`config.mk`:
```
export PLATFORM = ihp-sg13g2
export DESIGN_NAME = if_id_hazard_ctrl_flat
export DESIGN_NICKNAME = d
export VERILOG_FILES = /design/src/rtl/if_id_hazard_ctrl_if.sv /design/src/rtl/if_id_hazard_ctrl.sv /design/src/flat_wrapper.sv
export SDC_FILE = /design/constraint.sdc
export NUM_CORES = 1
export LEC_CHECK = 0
export CORE_AREA = 18 18 81 84
export CTS_BUF_LIST = sg13g2_buf_4 sg13g2_buf_8
export DETAILED_ROUTE_END_ITERATION = 12
export DIE_AREA = 0 0 99 102
export DONT_BUFFER_PORTS = 1
export PLACE_DENSITY = 0.3
export SETUP_SLACK_MARGIN = 0.02
export SLEW_MARGIN = 5
export SYNTH_ARGS = -nofsm -noshare
export SYNTH_HDL_FRONTEND = slang
export SYNTH_SLANG_ARGS = --single-unit
```
`constraint.sdc`:
```
create_clock -name clk -period 1.2 [get_ports clk]
set_input_delay 0.18 -clock clk [delete_from_list [all_inputs] [get_ports clk]]
set_output_delay 0.18 -clock clk [all_outputs]
set_load 0.02 [all_outputs]
```
`src/rtl/if_id_hazard_ctrl_if.sv`:
```
// ----------------------------------------------------------------------------
// if_id_hazard_ctrl_if
//   Bundles the hazard inputs and the IF/ID / ID/EX sequencing controls that
//   pass between the pipeline datapath and the IF/ID hazard controller.
//
//   master : pipeline side (drives hazard inputs, consumes enables)
//   slave  : controller side (consumes hazard inputs, drives enables)
//
//   Signals
//     id_instr     instruction in IF/ID; rs=[10:8], rt=[7:5]
//     id_uses_rs   ID instruction reads rs
//     id_uses_rt   ID instruction reads rt
//     ex_mem_read  instruction in ID/EX is a load
//     ex_rd        destination register of the ID/EX instruction
//     br_taken     EX resolved a taken branch/jump this cycle
//     imem_stall   instruction memory not ready
//     dmem_stall   data memory busy, whole pipe freezes
//     halt_in      HALT decoded in ID
//     pc_en        PC write enable
//     if_id_en     IF/ID write enable
//     if_id_nop    IF/ID d-input selects nop_instr
//     nop_instr    NOP encoding
//     id_ex_bubble ID/EX loads a bubble
//     halted       core halted (registered)
//     stall_cnt    load-use / imem stall cycles   (HAZARD_PERF_CNT_EN only)
//     flush_cnt    redirect NOP-fill cycles       (HAZARD_PERF_CNT_EN only)
// ----------------------------------------------------------------------------
interface if_id_hazard_ctrl_if;
   logic [15:0] id_instr;
   logic        id_uses_rs;
   logic        id_uses_rt;
   logic        ex_mem_read;
   logic [2:0]  ex_rd;
   logic        br_taken;
   logic        imem_stall;
   logic        dmem_stall;
   logic        halt_in;

   logic        pc_en;
   logic        if_id_en;
   logic        if_id_nop;
   logic [15:0] nop_instr;
   logic        id_ex_bubble;
   logic        halted;
`ifdef HAZARD_PERF_CNT_EN
   logic [15:0] stall_cnt;
   logic [15:0] flush_cnt;
`endif

   modport master (
      output id_instr, id_uses_rs, id_uses_rt, ex_mem_read, ex_rd,
             br_taken, imem_stall, dmem_stall, halt_in,
      input  pc_en, if_id_en, if_id_nop, nop_instr, id_ex_bubble, halted
`ifdef HAZARD_PERF_CNT_EN
      , input stall_cnt, flush_cnt
`endif
   );

   modport slave (
      input  id_instr, id_uses_rs, id_uses_rt, ex_mem_read, ex_rd,
             br_taken, imem_stall, dmem_stall, halt_in,
      output pc_en, if_id_en, if_id_nop, nop_instr, id_ex_bubble, halted
`ifdef HAZARD_PERF_CNT_EN
      , output stall_cnt, flush_cnt
`endif
   );
endinterface

```
`src/rtl/if_id_hazard_ctrl.sv`:
```
// ----------------------------------------------------------------------------
// if_id_hazard_ctrl
//   Sequencing controller for the IF/ID register of the 16-bit pipelined core.
//   Each cycle decides whether PC and IF/ID advance, hold or take a NOP, and
//   whether ID/EX takes a bubble. Resolves load-use hazards, EX redirects,
//   instruction/data memory stalls and HALT, and keeps IF/ID NOP-filled for
//   FLUSH_EXTRA cycles after a redirect to cover fetch latency.
//
//   Ports
//     clk  system clock
//     rst  synchronous active-high reset
//     hz   controller side of if_id_hazard_ctrl_if (see interface header)
//
//   Parameters
//     NOP_INSTR    encoding loaded into IF/ID on flush
//     FLUSH_EXTRA  extra NOP-fill cycles after a redirect (0..7)
//
//   Optional feature macro: HAZARD_PERF_CNT_EN
//     Adds saturating stall_cnt / flush_cnt performance counters.
// ----------------------------------------------------------------------------
module if_id_hazard_ctrl #(
   parameter logic [15:0] NOP_INSTR   = 16'h0800,
   parameter int unsigned FLUSH_EXTRA = 0
) (
   input logic                  clk,
   input logic                  rst,
   if_id_hazard_ctrl_if.slave   hz
);

   typedef enum logic [1:0] {StRun, StFlush, StHalted} state_e;

   localparam logic [2:0] FlushInit = 3'(FLUSH_EXTRA);

   state_e     st_q, st_d;
   logic [2:0] fcnt_q, fcnt_d;
   logic       halted_q, halted_d;

   logic       load_use;
   logic       stall_win;   // load-use or imem stall won arbitration
   logic       flush_win;   // NOP-fill caused by redirect or flush window

   // Only the rs/rt fields of the ID instruction matter here.
   logic       unused_instr;
   assign unused_instr = ^{hz.id_instr[15:11], hz.id_instr[4:0]};

   assign load_use = hz.ex_mem_read &
                     ((hz.id_uses_rs & (hz.ex_rd == hz.id_instr[10:8])) |
                      (hz.id_uses_rt & (hz.ex_rd == hz.id_instr[7:5])));

   assign hz.nop_instr = NOP_INSTR;
   assign hz.halted    = halted_q;

   always_comb begin
      st_d            = st_q;
      fcnt_d          = fcnt_q;
      halted_d        = halted_q;
      hz.pc_en        = 1'b1;
      hz.if_id_en     = 1'b1;
      hz.if_id_nop    = 1'b0;
      hz.id_ex_bubble = 1'b0;
      stall_win       = 1'b0;
      flush_win       = 1'b0;

      if (rst) begin
         // Fill both pipeline registers with NOPs while held in reset.
         hz.pc_en        = 1'b0;
         hz.if_id_nop    = 1'b1;
         hz.id_ex_bubble = 1'b1;
         st_d            = StRun;
         fcnt_d          = 3'd0;
         halted_d        = 1'b0;
      end else if (st_q == StHalted) begin
         hz.pc_en        = 1'b0;
         hz.if_id_en     = 1'b0;
         hz.id_ex_bubble = 1'b1;
         halted_d        = 1'b1;
      end else if (hz.dmem_stall) begin
         // Full freeze; a concurrent redirect is re-presented by EX afterwards.
         hz.pc_en    = 1'b0;
         hz.if_id_en = 1'b0;
      end else if (hz.br_taken) begin
         hz.if_id_nop    = 1'b1;
         hz.id_ex_bubble = 1'b1;
         flush_win       = 1'b1;
         if (FLUSH_EXTRA != 0) begin
            st_d   = StFlush;
            fcnt_d = FlushInit;
         end else begin
            st_d   = StRun;
            fcnt_d = 3'd0;
         end
      end else if (st_q == StFlush) begin
         // ID holds a NOP here, so load-use and HALT cannot originate from it.
         hz.pc_en     = ~hz.imem_stall;
         hz.if_id_nop = 1'b1;
         flush_win    = 1'b1;
         if (!hz.imem_stall) begin
            fcnt_d = fcnt_q - 3'd1;
            if (fcnt_q <= 3'd1) begin
               st_d   = StRun;
               fcnt_d = 3'd0;
            end
         end
      end else if (load_use) begin
         hz.pc_en        = 1'b0;
         hz.if_id_en     = 1'b0;
         hz.id_ex_bubble = 1'b1;
         stall_win       = 1'b1;
      end else if (hz.imem_stall) begin
         hz.pc_en     = 1'b0;
         hz.if_id_nop = 1'b1;
         stall_win    = 1'b1;
      end else if (hz.halt_in) begin
         hz.pc_en        = 1'b0;
         hz.if_id_en     = 1'b0;
         hz.id_ex_bubble = 1'b1;
         st_d            = StHalted;
         halted_d        = 1'b1;
      end
   end

   always_ff @(posedge clk) begin
      if (rst) begin
         st_q     <= StRun;
         fcnt_q   <= 3'd0;
         halted_q <= 1'b0;
      end else begin
         st_q     <= st_d;
         fcnt_q   <= fcnt_d;
         halted_q <= halted_d;
      end
   end

`ifdef HAZARD_PERF_CNT_EN
   logic [15:0] stall_cnt_q, stall_cnt_d;
   logic [15:0] flush_cnt_q, flush_cnt_d;

   // Halted and dmem_stall cycles never raise a win flag, so counters freeze.
   always_comb begin
      stall_cnt_d = stall_cnt_q;
      flush_cnt_d = flush_cnt_q;
      if (stall_win && (stall_cnt_q != 16'hFFFF)) stall_cnt_d = stall_cnt_q + 16'd1;
      if (flush_win && (flush_cnt_q != 16'hFFFF)) flush_cnt_d = flush_cnt_q + 16'd1;
   end

   always_ff @(posedge clk) begin
      if (rst) begin
         stall_cnt_q <= 16'd0;
         flush_cnt_q <= 16'd0;
      end else begin
         stall_cnt_q <= stall_cnt_d;
         flush_cnt_q <= flush_cnt_d;
      end
   end

   assign hz.stall_cnt = stall_cnt_q;
   assign hz.flush_cnt = flush_cnt_q;
`else
   logic unused_win;
   assign unused_win = stall_win ^ flush_win;
`endif

endmodule

```
`src/flat_wrapper.sv`:
```
// flat-port wrapper written by rule: the top's interface ports become plain ports
module if_id_hazard_ctrl_flat 
#(
   parameter logic [15:0] NOP_INSTR   = 16'h0800,
   parameter int unsigned FLUSH_EXTRA = 0
)
  (clk, rst, hz_id_instr, hz_id_uses_rs, hz_id_uses_rt, hz_ex_mem_read, hz_ex_rd, hz_br_taken, hz_imem_stall, hz_dmem_stall, hz_halt_in, hz_pc_en, hz_if_id_en, hz_if_id_nop, hz_nop_instr, hz_id_ex_bubble, hz_halted);
  if_id_hazard_ctrl_if hz_i ();
  input logic clk;
  input logic rst;
  input wire logic [$bits(hz_i.id_instr)-1:0] hz_id_instr;
  input wire logic [$bits(hz_i.id_uses_rs)-1:0] hz_id_uses_rs;
  input wire logic [$bits(hz_i.id_uses_rt)-1:0] hz_id_uses_rt;
  input wire logic [$bits(hz_i.ex_mem_read)-1:0] hz_ex_mem_read;
  input wire logic [$bits(hz_i.ex_rd)-1:0] hz_ex_rd;
  input wire logic [$bits(hz_i.br_taken)-1:0] hz_br_taken;
  input wire logic [$bits(hz_i.imem_stall)-1:0] hz_imem_stall;
  input wire logic [$bits(hz_i.dmem_stall)-1:0] hz_dmem_stall;
  input wire logic [$bits(hz_i.halt_in)-1:0] hz_halt_in;
  output wire logic [$bits(hz_i.pc_en)-1:0] hz_pc_en;
  output wire logic [$bits(hz_i.if_id_en)-1:0] hz_if_id_en;
  output wire logic [$bits(hz_i.if_id_nop)-1:0] hz_if_id_nop;
  output wire logic [$bits(hz_i.nop_instr)-1:0] hz_nop_instr;
  output wire logic [$bits(hz_i.id_ex_bubble)-1:0] hz_id_ex_bubble;
  output wire logic [$bits(hz_i.halted)-1:0] hz_halted;
  assign hz_i.id_instr = hz_id_instr;
  assign hz_i.id_uses_rs = hz_id_uses_rs;
  assign hz_i.id_uses_rt = hz_id_uses_rt;
  assign hz_i.ex_mem_read = hz_ex_mem_read;
  assign hz_i.ex_rd = hz_ex_rd;
  assign hz_i.br_taken = hz_br_taken;
  assign hz_i.imem_stall = hz_imem_stall;
  assign hz_i.dmem_stall = hz_dmem_stall;
  assign hz_i.halt_in = hz_halt_in;
  assign hz_pc_en = hz_i.pc_en;
  assign hz_if_id_en = hz_i.if_id_en;
  assign hz_if_id_nop = hz_i.if_id_nop;
  assign hz_nop_instr = hz_i.nop_instr;
  assign hz_id_ex_bubble = hz_i.id_ex_bubble;
  assign hz_halted = hz_i.halted;
  if_id_hazard_ctrl #(.NOP_INSTR(NOP_INSTR), .FLUSH_EXTRA(FLUSH_EXTRA)) u_core (.clk(clk), .rst(rst), .hz(hz_i));
endmodule
```
After elaboration in Yosys (flattened, before gate mapping) --
Cells that the tools add are included.
Operators by class: $add $sub $neg 1, magnitude comparators 1, equal/unequal tests 14, muxes and demuxes 48, bitwise gates (word level) 7, reductions and logical operators 6
Operator list (number):
- $mux W1 | 37
- $mux W2 | 7
- $mux W3 | 4
- $ne A3 B3 Y1 const B | 3
- $ne A2 B1 Y1 const B | 4
- $reduce_and A7 Y1 | 1
- $eq A3 B3 Y1 | 2
- $reduce_and A6 Y1 | 1
- $ne A2 B2 Y1 const B | 2
- $reduce_and A4 Y1 | 1
- $reduce_bool A2 Y1 | 2
- $and A1 B1 Y1 | 3
- $le A3 B1 Y1 const B | 1
- $ne A3 B2 Y1 const B | 1
- $not A1 Y1 | 3
- $reduce_bool A3 Y1 | 1
- $sub A3 B1 Y3 const B | 1
- $eq A2 B1 Y1 const B | 1
- $eq A2 B2 Y1 const B | 1
- $or A1 B1 Y1 | 1
Word-level totals: register bits 6, input bits 28, output and inout port bits 21, word-level logic and storage cells 80

Depth between registers and ports, before layout --
Gate-level depths: netlist (run 1).
word-level depth 10, gate-level depth with buffers 4, mapped depth without buffers 4

Worst setup path after synthesis (run 1) --
OpenSTA, ideal clock, no wires.
path type input -> output, start point input port hz_ex_rd[0], end point output port hz_id_ex_bubble, data arrival time 0.731 ns, required time 1.020 ns, path slack 0.289 ns, stages on the path 4, path buffers 0, cell sequence xnor2_1 -> nand4_1 -> a21o_1 -> a22oi_1
On the way: longest elaborated chain between the ends 10, elaborated cells on any way between the ends 12, classes of those cells eq/ne (2); mux (6); bitwise (4)
Ends and longest elaborated chain:
- start, declared | line flat_wrapper.sv:15 | input wire logic [$bits(hz_i.ex_rd)-1:0] hz_ex_rd;
- $eq A3 B3 Y1, on equally long branches | line if_id_hazard_ctrl.sv:47, if_id_hazard_ctrl.sv:48
- $and A1 B1 Y1, on equally long branches | line if_id_hazard_ctrl.sv:47, if_id_hazard_ctrl.sv:48
- $or A1 B1 Y1 (*) | line if_id_hazard_ctrl.sv:47 | ((hz.id_uses_rs & (hz.ex_rd == hz.id_instr[10:8])) |
- $and A1 B1 Y1 (*) | line if_id_hazard_ctrl.sv:46 | assign load_use = hz.ex_mem_read &
- $mux W1 (*) | line if_id_hazard_ctrl.sv:104 | end else if (load_use) begin
- $mux W1 (*) | line if_id_hazard_ctrl.sv:92 | end else if (st_q == StFlush) begin
- $mux W1 (*) | line if_id_hazard_ctrl.sv:81 | end else if (hz.br_taken) begin
- $mux W1 (*) | line if_id_hazard_ctrl.sv:77 | end else if (hz.dmem_stall) begin
- $mux W1 (*) | line if_id_hazard_ctrl.sv:72 | end else if (st_q == StHalted) begin
- $mux W1 (*) | line if_id_hazard_ctrl.sv:64 | if (rst) begin
- end, declared | line flat_wrapper.sv:24 | output wire logic [$bits(hz_i.id_ex_bubble)-1:0] hz_id_ex_bubble;
Mark *: on every way between the ends. The rest lies on a longest branch, timed or not.

Worst setup path in the final report (run 1) --
start point register u_core.st_q[1], end point output port hz_pc_en
On the way: longest elaborated chain between the ends 6, elaborated cells on any way between the ends 7, classes of those cells eq/ne (2); mux (5)
Ends and longest elaborated chain:
- start, declared | line if_id_hazard_ctrl.sv:34 | state_e st_q, st_d;
- start signal, assigned | line if_id_hazard_ctrl.sv:124 | st_q <= StRun;
- start signal, assigned | line if_id_hazard_ctrl.sv:128 | st_q <= st_d;
- $eq A2 B1 Y1 | line if_id_hazard_ctrl.sv:92
- $mux W1 | line if_id_hazard_ctrl.sv:92
- $mux W1 | line if_id_hazard_ctrl.sv:81
- $mux W1 | line if_id_hazard_ctrl.sv:77
- $mux W1 (*) | line if_id_hazard_ctrl.sv:72
- $mux W1 (*) | line if_id_hazard_ctrl.sv:64
- end, declared | line flat_wrapper.sv:20 | output wire logic [$bits(hz_i.pc_en)-1:0] hz_pc_en;
Marks and branches as above.

==> flow_summary.toml, run 1 <==
[floorplan]
start_util = 0.138
dieArea_sq_um = 10100
fp.dieH_um = 102
taps = 0
row_count = 17
die_w_um = 99
io_pins = 49
core_sq_um = 4010

[clock_network]
numClockSinks = 2
clockBufferDepth = 2
path_clk_slew_ps = 20
cts_root_buf = "buf_4"
cts_tree = "done"
cts_buffers = 3
cts-hold-fix-buffers = 0
cts_resized = 0
clk_latency_ps = 150
postCtsSetupRepairBufs = 0
cts.htree.levels = 1

[sta]
max-slew-margin-rel = 0.891
setup_viol = 0
skew_ps = 0.270
drv_slew = 0
final_hold_viol_count = 0
timing.final.crit_period_ps = 993
whs_ps = 174
tightest_slew_ps = 274
clock.fmax_mhz = 1010
setup-tns-final_ps = 0
drv_fanout = 0
rsz0062_at_grt = "no"
fin_crit_sh = 0.827

[yosys]
ys_seq_area_frac = 0.176
synth.distinct_cells = 17
yosysWarnings = 1
synth_cells = 53
synth.avg_cell_area_sq_um = 10.5
ys_ff_latch = 2
syn-cell-area_sq_um = 555

[job]
drv_cap = 0

[placement]
place_area_sq_um = 555
gp_congestion = 0.572
port-buffer-count = 0
dpl.hpwl_um = 1490

[global_route]
grt_first_pass_wirelength_um = 2250
grt_max_degree = 6
grt_usage = 0.0225
grt_pass1_vias = 300
overflow = 0
antenna_found_initial = 0

[worst_setup_path]
cp.arrival_ps = 810
worst_ep_required_time_ps = 1020
cp_max_fo = 5
worstSetupStartpointType = "flip-flop"
worstRegToRegCells = 2
worstSetupPathType = "flip-flop to primary output"
cp-end-kind = "primary output"

[cells_and_area]
design_area_sq_um = 599
layout_common_cells = "tielo, xnor2_1, nand2_1, o21ai_1, nor2_1"
fin_nets = 86
num_antenna_cells = 0
syn_to_final_growth_pct = 7.84
layout_commonest_cell = "tielo"
multiInputGateArea_sq_um = 316
final_util = 0.149
drive_gt1_frac = 0.0714
fill_cells = 310
regArea_sq_um = 98.0

[pwr]
power_density_nw_per_um2 = 455
p_leak_nw = 212
power_uw = 273
ir_drop_v = 0.000531

[worst_hold_path]
holdCritPathClass = "primary input to flip-flop"
hold_depth = 3

[detailed_routing]
via_count = 258
drtPass1Iterations = 2
first_iter_violations = 9
ant_nets = 0
routed_via_density = 4.61
drc = 0
wl_per_cell_um = 28.7
routed_wl_um = 1610

[outcome]
status = "complete, no violations"
-- power by group --
part	switching, mW	internal, mW
logic	0.0443	0.0147
registers	0.00340	0.0951
clock network	0.0245	0.0903
-- metal layers --
| metal | global-route usage | wire length [um] | vias to the layer above |
|---|---|---|---|
| Metal1 | - | - | 147 |
| Metal5 | 0 | 0 | - |
| Metal3 | 0.0398 | 820 | 0 |
| Metal4 | 0 | 0 | 0 |
| Metal2 | 0.0512 | 787 | 111 |
-- cell families after synthesis --
kind of cell              share of synthesized area
DFF                                           0.176
buffers and inverters                         0.229
xor gates and xnor gates                      0.157
other                                        0.0261
and+or+nand+nor                               0.229
AOI/OAI and AO/OA                             0.183
-- critical path, stage by stage, from the launching register on --
cell,delay [ps]
dfrbpq_1,210
nor3_1,150
nand2_1,70
o21ai_1,230
-- state kept, by name (all words and copies together), names as in the netlist --
name              flops
u_core.hz.halted      1
u_core.st_q           1
-- synthesized netlist by cell type --
master    instances  area share
o21ai_1           6       0.098
nor2_1            4       0.052
tielo             1       0.013
a21oi_2           1       0.026
nor3_1            1       0.016
a21oi_1           1       0.016
xnor2_1           6        0.16
nand2b_1          1       0.016
tiehi             1       0.013
inv_1             2       0.020
or4_1             1       0.026
nand4_1           2       0.039
dfrbpq_1          2        0.18
buf_1            16        0.21
nand2_1           6       0.078
a22oi_1           1       0.020
a21o_1            1       0.023
-- worst paths after layout --
check                           startpoint                       endpoint  slack (ps)
min                                    rst    u_core.st_q[1]$_SDFFE_PP0P_         170
min reg2reg    u_core.st_q[1]$_SDFFE_PP0P_    u_core.st_q[1]$_SDFFE_PP0P_         330
max reg2reg  u_core.hz.halted$_SDFFE_PP0P_  u_core.hz.halted$_SDFFE_PP0P_         680
max            u_core.st_q[1]$_SDFFE_PP0P_                       hz_pc_en         210
-- stage by stage --
stage	std cells	setup WS [ps]
2_1_floorplan	69	289
3_3_place_gp	53	191
3_5_place_dp	53	190
4_1_cts	56	176
5_1_grt	56	73.7
6_report	56	207
-- layout make-up --
type                            instances  share of cell area
Clock buffer                            3              0.0727
Multi-Input combinational cell         31               0.527
Tie cell                               18               0.218
Sequential cell                         2               0.164
Inverter                                2              0.0182
No activity file was read; power rests on OpenSTA's default activity.
==> run 2, diff against run 1 <==
- clock period: 1.2 -> 0.9 ns (I/O delays scaled with it)
==> run 2 against run 1 <==
Via count up 3.9%. Total power up 40%. Flip-flop and latch count unchanged. Non-clock buffer count up 6. Clock power up 34%.
==> flow_summary.toml, run 2 (synthesized netlist as in run 1, its figures left out) <==
[outcome]
status = "complete, no violations"

[worst_hold_path]
hold_depth = 3
min_to = "u_core.hz.halted$_SDFFE_PP0P_"
holdCritPathClass = "primary input to flip-flop"
worstHoldStart = "rst"

[detailed_routing]
wl_per_cell_um = 26.2
drc = 0
routed_via_density = 4.32
routed_wl_um = 1620
first_iter_violations = 9
drtPass1Iterations = 2
ant_nets = 0
via_count = 268

[worst_setup_path]
cp_max_fo = 4
ff2ff_setup_slack_ps = 350
cp_top_family = "flip-flops"
worstSetupStartpointType = "flip-flop"
worst_ep_required_time_ps = 760
worstSetupPathType = "flip-flop to primary output"
max_stage_delay_ps = 200
worstRegToRegCells = 3
cp.arrival_ps = 750
worstReg2RegStart = "u_core.st_q[1]$_SDFFE_PP0P_"
crit_buf_inv = 1
r2r-end = "u_core.hz.halted$_SDFFE_PP0P_"
cp-end-kind = "primary output"
cp_slowest_cell = "dfrbpq_2"
crit_chain = "nor2_2, nand2_1, o21ai_1, buf_4"

[clock_network]
cts_tree = "done"
cts.htree.levels = 1
clockBufferDepth = 2
cts_root_buf = "buf_4"
numClockSinks = 2
clk_latency_ps = 150
cts_buffers = 3
path_clk_slew_ps = 20
cts-hold-fix-buffers = 0

[global_route]
antenna_found_initial = 0
grt_max_degree = 6
grt_first_pass_wirelength_um = 2290
grt_pass1_vias = 309
overflow = 0
grt_usage = 0.0228

[pwr]
power_uw = 381
p_leak_nw = 205
ir_drop_v = 0.000687
power_density_nw_per_um2 = 551

[sta]
timing.final.crit_period_ps = 890
final_hold_viol_count = 0
worst_slack_ps = 10.1
skew_ps = 0.665
setup_viol = 0
rsz0062_at_grt = "yes"
tightest_slew_ps = 153
fin_crit_sh = 0.989
whs_ps = 130
drv_fanout = 0
setup-tns-final_ps = 0
drv_slew = 0
max-slew-margin-rel = 0.939
clock.fmax_mhz = 1120

[cells_and_area]
final_util = 0.172
instances_no_fill = 62
design_area_sq_um = 691
layout_commonest_cell = "tielo"
layout_common_cells = "tielo, xnor2_1, o21ai_1, buf_4, nand2_1"
drive_gt1_frac = 0.226
num_antenna_cells = 0
fin_nets = 92
syn_to_final_growth_pct = 24.5

[floorplan]
row_count = 17
io_pins = 49
taps = 0
start_util = 0.138
core_sq_um = 4010
die_w_um = 99
dieArea_sq_um = 10100
fp.dieH_um = 102

[placement]
pre_cts_slack_ps = 13.0
dpl.cell_count = 58
place_area_sq_um = 615
dpl.hpwl_um = 1470
gp_congestion = 0.571
port-buffer-count = 0

[job]
drv_cap = 0
## run 2: repair_timing
item | 4_1_cts | 5_1_grt
setup buffers | 1 | 0
gates resized for setup | 4 | 2
pin swaps | 7 | 4
endpoints found under the hold margin | 0 | 0
endpoints found under the setup margin | 4 | 4
## run 2: final cells by class
cell class,instances,area (sq um)
Multi-Input combinational cell,31,339
Inverter,2,10.9
Sequential cell,2,99.8
Fill cell,312,3320
Clock buffer,3,43.5
Tie cell,18,131
Timing Repair Buffer,6,67.1
## run 2: power breakdown
part | switching, mW | internal [mW]
combinational | 0.0615 | 0.0328
clock | 0.0337 | 0.120
sequential | 0.00485 | 0.127
## run 2: worst max-delay path by stage
stage                     cells past startpoint  slack (ps)         endpoint                   startpoint
after global placement                        5           6  hz_id_ex_bubble                  hz_ex_rd[0]
final                                         4          10      hz_if_id_en  u_core.st_q[1]$_SDFFE_PP0P_
after detailed placement                      5          10  hz_id_ex_bubble                  hz_ex_rd[0]
after floorplan                               4          80  hz_id_ex_bubble                  hz_ex_rd[0]
after global routing                          4         -70         hz_pc_en  u_core.st_q[1]$_SDFFE_PP0P_
after CTS                                     5          10  hz_id_ex_bubble               hz_id_instr[6]
## run 2: worst min-delay path: stages
cell	delay, ps
inv_1	30
o21ai_1	40
o21ai_1	40
## run 2: per-layer routing
| layer | up-vias | wire [um] | GRT usage |
|---|---|---|---|
| Metal3 | 0 | 805 | 0.0364 |
| Metal5 | - | 0 | 0 |
| Metal2 | 108 | 817 | 0.0569 |
| Metal4 | 0 | 0 | 0 |
| Metal1 | 160 | - | - |
==> run 3, diff against run 2 <==
- ABC_AREA: not set -> 1
- GPL_TIMING_DRIVEN: not set -> 0
==> run 3 against run 2 <==
First-iteration DRC count shrank 22%. Clock power is essentially flat. Sequential share of layout area shrank 2.3 points. Count of clock-buffer cells in the layout is the same. Die area is the same. Critical path depth grew 5. Non-clock buffer count grew 11. Via count grew 13%. Combinational power grew 20%. Cell area grew 17%.
==> flow_summary.toml, run 3 <==
[cells_and_area]
layout_common_cells = "buf_1, tielo, nand2_2"
syn_to_final_growth_pct = 35.6
fin_nets = 113
instances_no_fill = 83
num_antenna_cells = 0
layout_commonest_cell = "buf_1"
final_util = 0.202
drive_gt1_frac = 0.217
fill_cells = 311

[yosys]
synth_most_common_cell = "nand2_1"
ys_ff_latch = 2
synth.distinct_cells = 14
syn-cell-area_sq_um = 597
ys_seq_area_frac = 0.164
synth_top_area_cell = "nand2_1"
yosysWarnings = 1
synth_cells = 63
synth.avg_cell_area_sq_um = 9.48
synth_commonest_cells = "nand2_1, buf_1, inv_1, xor2_1, nor2_1"
synth_ff_type = "dfrbpq_1"
yosys.area.top_type_share = 0.207
synth_area_leaders = "nand2_1, buf_1, dfrbpq_1, xor2_1, inv_1"

[pwr]
intPower_uw = 287
ir_drop_v = 0.00321
p_sw_uw = 111
p_sw_frac = 0.278
clock_power_share = 0.388
combPwrFrac = 0.284
p_leak_nw = 198
power_density_nw_per_um2 = 492
pwr-share-seq = 0.329

[detailed_routing]
drtPass1Iterations = 2
ant_nets = 0
drc = 0
routed_wl_um = 1660
first_iter_violations = 7
routed_via_density = 3.66
wl_per_cell_um = 20.0
via_count = 304

[worst_setup_path]
worstSetupStartpointType = "primary input"
cp_max_fo = 5
cp-end-kind = "primary output"
cp.arrival_ps = 730
worst_ep_required_time_ps = 760
worstSetupPathType = "primary input to primary output"

[floorplan]
start_util = 0.149
fp.dieH_um = 102
die_w_um = 99
row_count = 17
dieArea_sq_um = 10100
io_pins = 49
taps = 0
core_sq_um = 4010

[worst_hold_path]
holdCritPathClass = "primary input to flip-flop"

[sta]
rsz0062_at_grt = "yes"
timing.final.crit_period_ps = 861
final_hold_viol_count = 0
drv_slew = 0
whs_ps = 176
tightest_slew_ps = 123
clock.fmax_mhz = 1160
fin_crit_sh = 0.957
max-slew-margin-rel = 0.951
drv_fanout = 0
setup_viol = 0
skew_ps = 0.0993

[placement]
dpl.cell_count = 79
port-buffer-count = 0
dpl.hpwl_um = 1550
gp_congestion = 0.471

[clock_network]
cts_tree = "done"
numClockSinks = 2
path_clk_slew_ps = 20
clockBufferDepth = 2
cts_buffers = 3
cts-hold-fix-buffers = 0
clk_latency_ps = 150
cts.htree.levels = 1
cts_root_buf = "buf_4"

[global_route]
grt_usage = 0.0234
antenna_found_initial = 0
overflow = 0
grt_max_degree = 6
grt_first_pass_wirelength_um = 2400
grt_pass1_vias = 335

[outcome]
status = "complete, no violations"

[job]
drv_cap = 0
==> run 3: worst max-delay path: stages <==
cell     delay (ps)
xor2_1           90
nor2_1           80
nand2_1          70
nand2_2          40
nand2_2          90
nand2_2          60
nand2_2          50
nand2_2          30
nand2_2          80
==> run 3: final timing paths <==
kind / to / startpoint / slack, ps / depth (start not counted)
max: hz_if_id_nop / hz_id_instr[6] / 40 / 9
min: u_core.st_q[1]$_SDFFE_PP0P_ / rst / 180 / 3
max reg2reg: u_core.hz.halted$_SDFFE_PP0P_ / u_core.st_q[1]$_SDFFE_PP0P_ / 420 / 4
min reg2reg: u_core.hz.halted$_SDFFE_PP0P_ / u_core.hz.halted$_SDFFE_PP0P_ / 370 / 2
==> run 3: cell type report <==
type	instances	area, sq um	area share
Clock buffer	3	43.5	0.0538
Buffer	16	116	0.143
Multi-Input combinational cell	37	381	0.471
Tie cell	18	131	0.161
Sequential cell	2	98.0	0.121
Timing Repair Buffer	1	7.26	0.00897
Inverter	6	32.7	0.0404
==> run 3: power by group through the flow <==
stage	registers [mW]	clock network, mW	logic [mW]
after global placement	0.132	0	0.0989
final	0.131	0.154	0.113
after CTS	0.131	0.156	0.101
after global routing	0.131	0.168	0.128
after floorplan	0.131	0	0.0903
after detailed placement	0.132	0	0.0994
==> run 3: what timing repair did <==
action / in CTS / in global routing
gates cloned: 0 / 0
pin swaps: 0 / 7
endpoints found under the hold margin: 0 / 0
endpoints found under the setup margin: 2 / 4
setup buffers: 0 / 1
gates resized for setup: 2 / 10
==> run 3: routing by layer <==
metal,up-vias,track usage,routed length [um]
Metal2,111,0.0574,916
Metal5,-,0,0
Metal1,193,-,-
Metal4,0,0,0
Metal3,0,0.0379,747
==> run 3: cell families (layout without fill, tap and decap cells) <==
family | after synthesis | after routing | share of synthesized area
buffers and inverters | 22 | 26 | 0.249
AO/OA/AOI/OAI | 1 | 1 | 0.0152
other | 2 | 18 | 0.0243
flip-flops | 2 | 2 | 0.164
AND/OR/NAND/NOR | 30 | 30 | 0.401
XOR/XNOR | 6 | 6 | 0.146
==> run 3: stage by stage <==
| stage | worst slack [ps] | cell area [sq um] | power [mW] | setup TNS [ps] |
|---|---|---|---|---|
| 2_1_floorplan | 98.3 | 713 | 0.221 | 0 |
| 3_3_place_gp | 6.54 | 713 | 0.231 | 0 |
| 3_5_place_dp | 3.64 | 713 | 0.231 | 0 |
| 4_1_cts | 24.1 | 764 | 0.389 | 0 |
| 5_1_grt | -84.0 | 809 | 0.427 | -220 |
| 6_report | 38.9 | 809 | 0.398 | 0 |
